--- src/rtl/alu_secuencial_param.sv ---
// alu_secuencial_param: registered WIDTH-bit ALU with valid/ready handshakes on
// both sides, a shift-add multiplier, variable shifts and zero/carry flags.
// Optional build macro: ALU_SEQ_SIGNED_EN selects signed compare, arithmetic
// right shift and signed multiply. The port list is the same in both builds.
module alu_secuencial_param #(
    parameter int WIDTH = 8
) (
    input  logic               clk,
    input  logic               rst,
    input  logic               in_valid,
    output logic               in_ready,
    input  logic [WIDTH-1:0]   a,
    input  logic [WIDTH-1:0]   b,
    input  logic [2:0]         sel,
    input  logic               dir,
    output logic               out_valid,
    input  logic               out_ready,
    output logic [2*WIDTH-1:0] c,
    output logic               zero,
    output logic               carry
);

    localparam int SHW = $clog2(WIDTH);
    localparam int W2  = 2 * WIDTH;
    localparam int CW  = $clog2(WIDTH + 1);

`ifdef ALU_SEQ_SIGNED_EN
    localparam bit SIGNED_MODE = 1'b1;
`else
    localparam bit SIGNED_MODE = 1'b0;
`endif

    localparam logic [2:0] OP_ADD = 3'b000;
    localparam logic [2:0] OP_SUB = 3'b001;
    localparam logic [2:0] OP_AND = 3'b010;
    localparam logic [2:0] OP_OR  = 3'b011;
    localparam logic [2:0] OP_XOR = 3'b100;
    localparam logic [2:0] OP_CMP = 3'b101;
    localparam logic [2:0] OP_SHF = 3'b110;
    localparam logic [2:0] OP_MUL = 3'b111;

    typedef enum logic [1:0] {
        IDLE = 2'd0,
        MUL  = 2'd1,
        DONE = 2'd2
    } state_t;

    state_t          state_reg, state_next;
    logic [W2-1:0]   c_reg, c_next;
    logic            zero_reg, zero_next;
    logic            carry_reg, carry_next;
    logic [W2-1:0]   acc_reg, acc_next;
    logic [W2-1:0]   mcand_reg, mcand_next;
    logic [WIDTH-1:0] mplier_reg, mplier_next;
    logic [CW-1:0]   cnt_reg, cnt_next;

    // single-cycle datapath results, evaluated straight off the input operands
    logic [W2-1:0]   alu_c;
    logic            alu_carry;
    logic [WIDTH:0]  sum_ext;
    logic [W2-1:0]   shl;
    logic [W2-1:0]   shr;
    logic [W2-1:0]   shr_src;
    logic [SHW-1:0]  amt;
    logic            gt;
    logic [W2-1:0]   a_ext;
    logic [W2-1:0]   pp;
    logic [W2-1:0]   mac;

    assign amt       = b[SHW-1:0];
    assign in_ready  = (state_reg == IDLE);
    assign out_valid = (state_reg == DONE);
    assign c         = c_reg;
    assign zero      = zero_reg;
    assign carry     = carry_reg;

    // multiplicand widened to the product width (sign-extended in the signed build)
    always_comb begin
        if (SIGNED_MODE) a_ext = {{WIDTH{a[WIDTH-1]}}, a};
        else             a_ext = {{WIDTH{1'b0}}, a};
    end

    // combinational result and carry for every opcode except multiply
    always_comb begin
        alu_c     = '0;
        alu_carry = 1'b0;
        sum_ext   = '0;
        shl       = '0;
        shr       = '0;
        gt        = 1'b0;
        // operand placed in the upper half so bits falling off the right land
        // in the lower half; the top bit of the lower half is the last one out
        shr_src   = {a, {WIDTH{1'b0}}};
        case (sel)
            OP_ADD: begin
                sum_ext          = {1'b0, a} + {1'b0, b};
                alu_c[WIDTH:0]   = sum_ext;
                alu_carry        = sum_ext[WIDTH];
            end
            OP_SUB: begin
                alu_c[WIDTH-1:0] = a - b;
                alu_carry        = (a < b);
            end
            OP_AND: alu_c[WIDTH-1:0] = a & b;
            OP_OR:  alu_c[WIDTH-1:0] = a | b;
            OP_XOR: alu_c[WIDTH-1:0] = a ^ b;
            OP_CMP: begin
                if (SIGNED_MODE) gt = ($signed(a) > $signed(b));
                else             gt = (a > b);
                if (a == b)      alu_c[1:0] = 2'd1;
                else if (gt)     alu_c[1:0] = 2'd2;
                else             alu_c[1:0] = 2'd0;
            end
            OP_SHF: begin
                if (!dir) begin
                    // bit WIDTH of the widened shift is the last bit pushed out
                    shl              = {{WIDTH{1'b0}}, a} << amt;
                    alu_c[WIDTH-1:0] = shl[WIDTH-1:0];
                    alu_carry        = shl[WIDTH];
                end else begin
                    if (SIGNED_MODE) shr = $signed(shr_src) >>> amt;
                    else             shr = shr_src >> amt;
                    alu_c[WIDTH-1:0] = shr[W2-1:WIDTH];
                    alu_carry        = shr[WIDTH-1];
                end
            end
            default: ;
        endcase
    end

    // state register and all datapath registers
    always_ff @(posedge clk or posedge rst) begin
        if (rst) begin
            state_reg  <= IDLE;
            c_reg      <= '0;
            zero_reg   <= 1'b0;
            carry_reg  <= 1'b0;
            acc_reg    <= '0;
            mcand_reg  <= '0;
            mplier_reg <= '0;
            cnt_reg    <= '0;
        end else begin
            state_reg  <= state_next;
            c_reg      <= c_next;
            zero_reg   <= zero_next;
            carry_reg  <= carry_next;
            acc_reg    <= acc_next;
            mcand_reg  <= mcand_next;
            mplier_reg <= mplier_next;
            cnt_reg    <= cnt_next;
        end
    end

    // next-state and datapath update; the accept edge already folds in the
    // partial product of b[0], so the product is ready WIDTH edges after accept
    always_comb begin
        state_next  = state_reg;
        c_next      = c_reg;
        zero_next   = zero_reg;
        carry_next  = carry_reg;
        acc_next    = acc_reg;
        mcand_next  = mcand_reg;
        mplier_next = mplier_reg;
        cnt_next    = cnt_reg;

        pp = mplier_reg[0] ? mcand_reg : '0;
        // in the signed build the multiplier MSB has negative weight, so its
        // partial product (the final iteration) is subtracted
        if (SIGNED_MODE && (cnt_reg == CW'(1))) mac = acc_reg - pp;
        else                                    mac = acc_reg + pp;

        case (state_reg)
            IDLE: begin
                if (in_valid) begin
                    if (sel == OP_MUL) begin
                        acc_next    = b[0] ? a_ext : '0;
                        mcand_next  = a_ext << 1;
                        mplier_next = b >> 1;
                        cnt_next    = CW'(WIDTH - 1);
                        state_next  = MUL;
                    end else begin
                        c_next      = alu_c;
                        carry_next  = alu_carry;
                        zero_next   = (alu_c == '0);
                        state_next  = DONE;
                    end
                end
            end
            MUL: begin
                acc_next    = mac;
                mcand_next  = mcand_reg << 1;
                mplier_next = mplier_reg >> 1;
                cnt_next    = cnt_reg - CW'(1);
                if (cnt_reg == CW'(1)) begin
                    c_next     = mac;
                    carry_next = 1'b0;
                    zero_next  = (mac == '0);
                    state_next = DONE;
                end
            end
            DONE: begin
                if (out_ready) state_next = IDLE;
            end
            default: state_next = IDLE;
        endcase
    end

endmodule

--- config.mk ---
export PLATFORM = asap7
export DESIGN_NAME = alu_secuencial_param
export DESIGN_NICKNAME = d
export VERILOG_FILES = /design/src/rtl/alu_secuencial_param.sv
export SDC_FILE = /design/constraint.sdc
export NUM_CORES = 1
export LEC_CHECK = 0
export BUFFER_PORTS_ARGS = -buffer_cell BUFx2_ASAP7_75t_R
export CORE_MARGIN = 1
export CORE_UTILIZATION = 35
export CORNER = TC
export DETAILED_ROUTE_END_ITERATION = 10
export PLACE_DENSITY_LB_ADDON = 0.08
export SYNTH_ARGS = -nofsm -noshare
export SYNTH_HDL_FRONTEND = slang
export SYNTH_SLANG_ARGS = --single-unit
--- constraint.sdc ---
# times in ps, capacitances in fF
create_clock -name clk -period 1060 [get_ports clk]
set_input_delay 53 -clock clk [delete_from_list [all_inputs] [get_ports clk]]
set_output_delay 53 -clock clk [all_outputs]
set_load 5 [all_outputs]
==> summary.txt <==
Critical Path AT: 554 ps
CTS HTree Levels: 3
Top cell by count, worst path: INVx1
CP bufs+invs: 2
Finish-stage setup viols: 0
global-route wire length before repair: 3.479 mm
Crit Path Category: flip-flop to flip-flop
GRT Total Usage: 0.08618
post-cts hold buffer count: 0
DRT antenna net count: 0
Worst Hold Slack: 14.78 ps
M4 wirelength from detailed routing: 145 µm
Pleak: 0.06458 µW
Worst-Margin Slew: 237.3 ps
CTS tree: built
deepest clock path buffer count: 2
r2r endpoint: c[8]
CTS Buf Count: 9
I/O Buffers: 43
Synth Cell Area: 86.58 µm²
Initial DRC Count: 181
Core Region: 241.0 µm²
Synth area leaders: DFFASRHQNx1 27%, OA211x2 5.4%, AO21x1 4.9%
placed cell area: 91.88 µm²
CTS Sinks: 62
Tcrit/Tclk final: 0.4792
area delta synth->final: 8.235%
Pwr per Cell Area: 4606 nW/µm²
DRC viols: 0
grt ovf: 0
Layout Skew: 4.312 ps
vias in the first global route: 6213
Hold Path Stages: 3
setup TNS: 0 ps
Mean Syn Cell Area: 0.1273 µm²
Max VDD drop: 1.145 mV
ratio of cells with drive above 1 in the final layout: 0.3201
biggest area consumer among synthesized cells: DFFASRHQNx1
wire length on M2: 937 µm
vias: 6698
top cell family by delay on the critical path: buffers and inverters
WP data required: 1106 ps
relative max-transition margin: 0.2583
Max FO, Critical Path: 25
share of the synthesized area in the top cell type: 0.2715
WL final: 2.260 mm
fmax: 1.969 GHz
Ys Warns: 1
cell area after layout: 93.71 µm²
MaxCap Viol Count: 0
routed length on M3: 1.138 mm
Max Slew Vio Count: 0
startpoint types: flip-flop
pin count of the biggest net entering global routing: 63
drt first pass iters: 4
Ant. Diodes: 0
cell depth of the worst flop-to-flop path: 7
Die X: 17.73 µm
leading register cell type out of synthesis: DFFASRHQNx1
internal reg-to-reg setup slack: 552 ps
endpoint class of the critical path: flip-flop
Syn Inst Count: 680
crit-path cells: INVx1 > OR3x1 > NAND2x1 > NOR2x1 > INVx1 > AO221x1 > OA21x2
worst slack, placed: 537.3 ps
slowest stage delay, CP: 142 ps
FP Rows: 57
FF+latch count, synth: 62
Crit Reg-Reg Startpoint: state_reg[1]
Die H: 17.73 µm
RSZ-0062 raised after global routing: no
HPWL after detailed placement: 1.704 mm
Async SR Flop Fraction: 1.000
Hold Path Sink: state_reg[1]
clock latency on the worst-skew pair: 65 ps
Starting Density: 0.3592
post-CTS sizing: 0
worst setup margin: 552.0 ps
gpl congestion: 0.5854
crit path launch: state_reg[1]
Netlist cell types: 46
sequential fraction of the synthesis area: 0.2715
Final min period: 508.0 ps
Total Nets Final: 776
count of final hold-check violations: 0
# IOs: 44
Root Buffer: BUFx4
Crit-path slowest cell: DFFASRHQNx1
FILL cells: 1234
DR top layer: M5
Wirelength per Cell: 2.607 µm
outcome: finished clean
post-CTS setup buffers: 0
die area: 314.2 µm²
Worst Hold Launch: out_ready
vias per cell: 7.725
Hold Path Class: input pin to flip-flop
clock-pin slew on the worst setup and hold paths: 24 ps
logic make-up after synthesis:
group / after synthesis / share of synthesized area
XOR/XNOR: 39 / 0.07275
buffers and inverters: 118 / 0.08201
adder cells (fa/ha/maj): 29 / 0.04732
AO/OA/AOI/OAI: 215 / 0.2971
other: 1 / 0.0005052
flip-flops: 62 / 0.2715
AND/OR/NAND/NOR: 216 / 0.2289
how the worst max path moves through the flow:
| stage | endpoint | slack, ps | cells after the start |
|---|---|---|---|
| 6_report | c[8] | 552 | 7 |
| 5_1_grt | c[8] | 534 | 7 |
| 4_1_cts | zero | 551 | 7 |
| 3_5_place_dp | zero | 537 | 13 |
| 3_3_place_gp | zero | 541 | 13 |
| 2_1_floorplan | zero | 572 | 15 |
layer usage:
layer | track usage | up-vias
M5 | 0.01590 | 0
M7 | 0 | -
M3 | 0.1771 | 332
M2 | 0.2083 | 3855
M4 | 0.01637 | 32
M1 | - | 2479
M6 | 0 | 0
final cells by class:
| cell class | instances | area [µm²] | share of cell area |
|---|---|---|---|
| tie cells | 62 | 2.712 | 0.02894 |
| clock buffers | 12 | 1.502 | 0.01603 |
| inverters | 68 | 3.018 | 0.03221 |
| clock inverters | 4 | 0.3208 | 0.003423 |
| flip-flops and latches | 62 | 23.50 | 0.2508 |
| well taps | 114 | 3.324 | 0.03548 |
| repair buffers | 46 | 3.397 | 0.03625 |
| multi-input cells | 499 | 55.93 | 0.5969 |
per-stage QoR:
step	cells	power, µW	utilization
after floorplan	741	351.0	-
after global placement	851	376.5	0.3812
after detailed placement	851	377.1	0.3812
after CTS	867	433.3	0.3888
after global routing	867	448.5	0.3888
final	867	431.6	0.3888
Yosys cell counts (2+ instances only):
cell type    instances
AOI211x1             9
OAI22x1             14
OA21x2              21
AO21x1              48
AO32x1               7
XNOR2x1              2
AND2x2              21
BUFx3                5
OR3x1               46
INVx2                2
OA22x2               4
BUFx4f               2
NOR3x1               2
NAND2x1             42
NOR2x1              30
OAI21x1             25
MAJx2               25
AOI221x1             2
OR5x1                2
AND3x1              26
BUFx2               39
BUFx6f               4
AO221x1              7
NAND3x1              3
FAx1                 4
XOR2x2              11
XNOR2x2             25
OA211x2             40
AND4x1              11
AOI21x1             26
OA31x2               4
INVx1               66
OA221x2              2
OR4x1                9
DFFASRHQNx1         62
AND5x1               5
OR2x2               18
placed cells by master, fill, tap and decap left out, drive strengths merged, types with 5 or more instances in the layout:
master | synthesis | final
INV | 68 | 72
DFFASRHQN | 62 | 62
TIEHI | 1 | 62
BUF | 50 | 58
AO21 | 48 | 48
OR3 | 46 | 46
NAND2 | 42 | 42
OA211 | 40 | 40
NOR2 | 30 | 30
XNOR2 | 27 | 27
AND3 | 26 | 26
AOI21 | 26 | 26
MAJ | 25 | 25
OAI21 | 25 | 25
AND2 | 22 | 22
OA21 | 21 | 21
OR2 | 18 | 18
OAI22 | 14 | 14
XOR2 | 12 | 12
AND4 | 11 | 11
OR4 | 9 | 9
AOI211 | 9 | 9
AO32 | 7 | 7
AO221 | 7 | 7
AND5 | 5 | 5
power by group:
group          internal (µW)  switching, µW
clock network           27.8           28.3
logic                    115            128
registers               93.6           38.8
worst reg2reg max path, stage delays in order, from the launching register on:
cell and delay, ps:
DFFASRHQNx1 142, INVx1 51, OR3x1 43, NAND2x1 22, NOR2x1 65, INVx1 101, AO221x1 44, OA21x2 23
(Power assumes the default switching activity.)
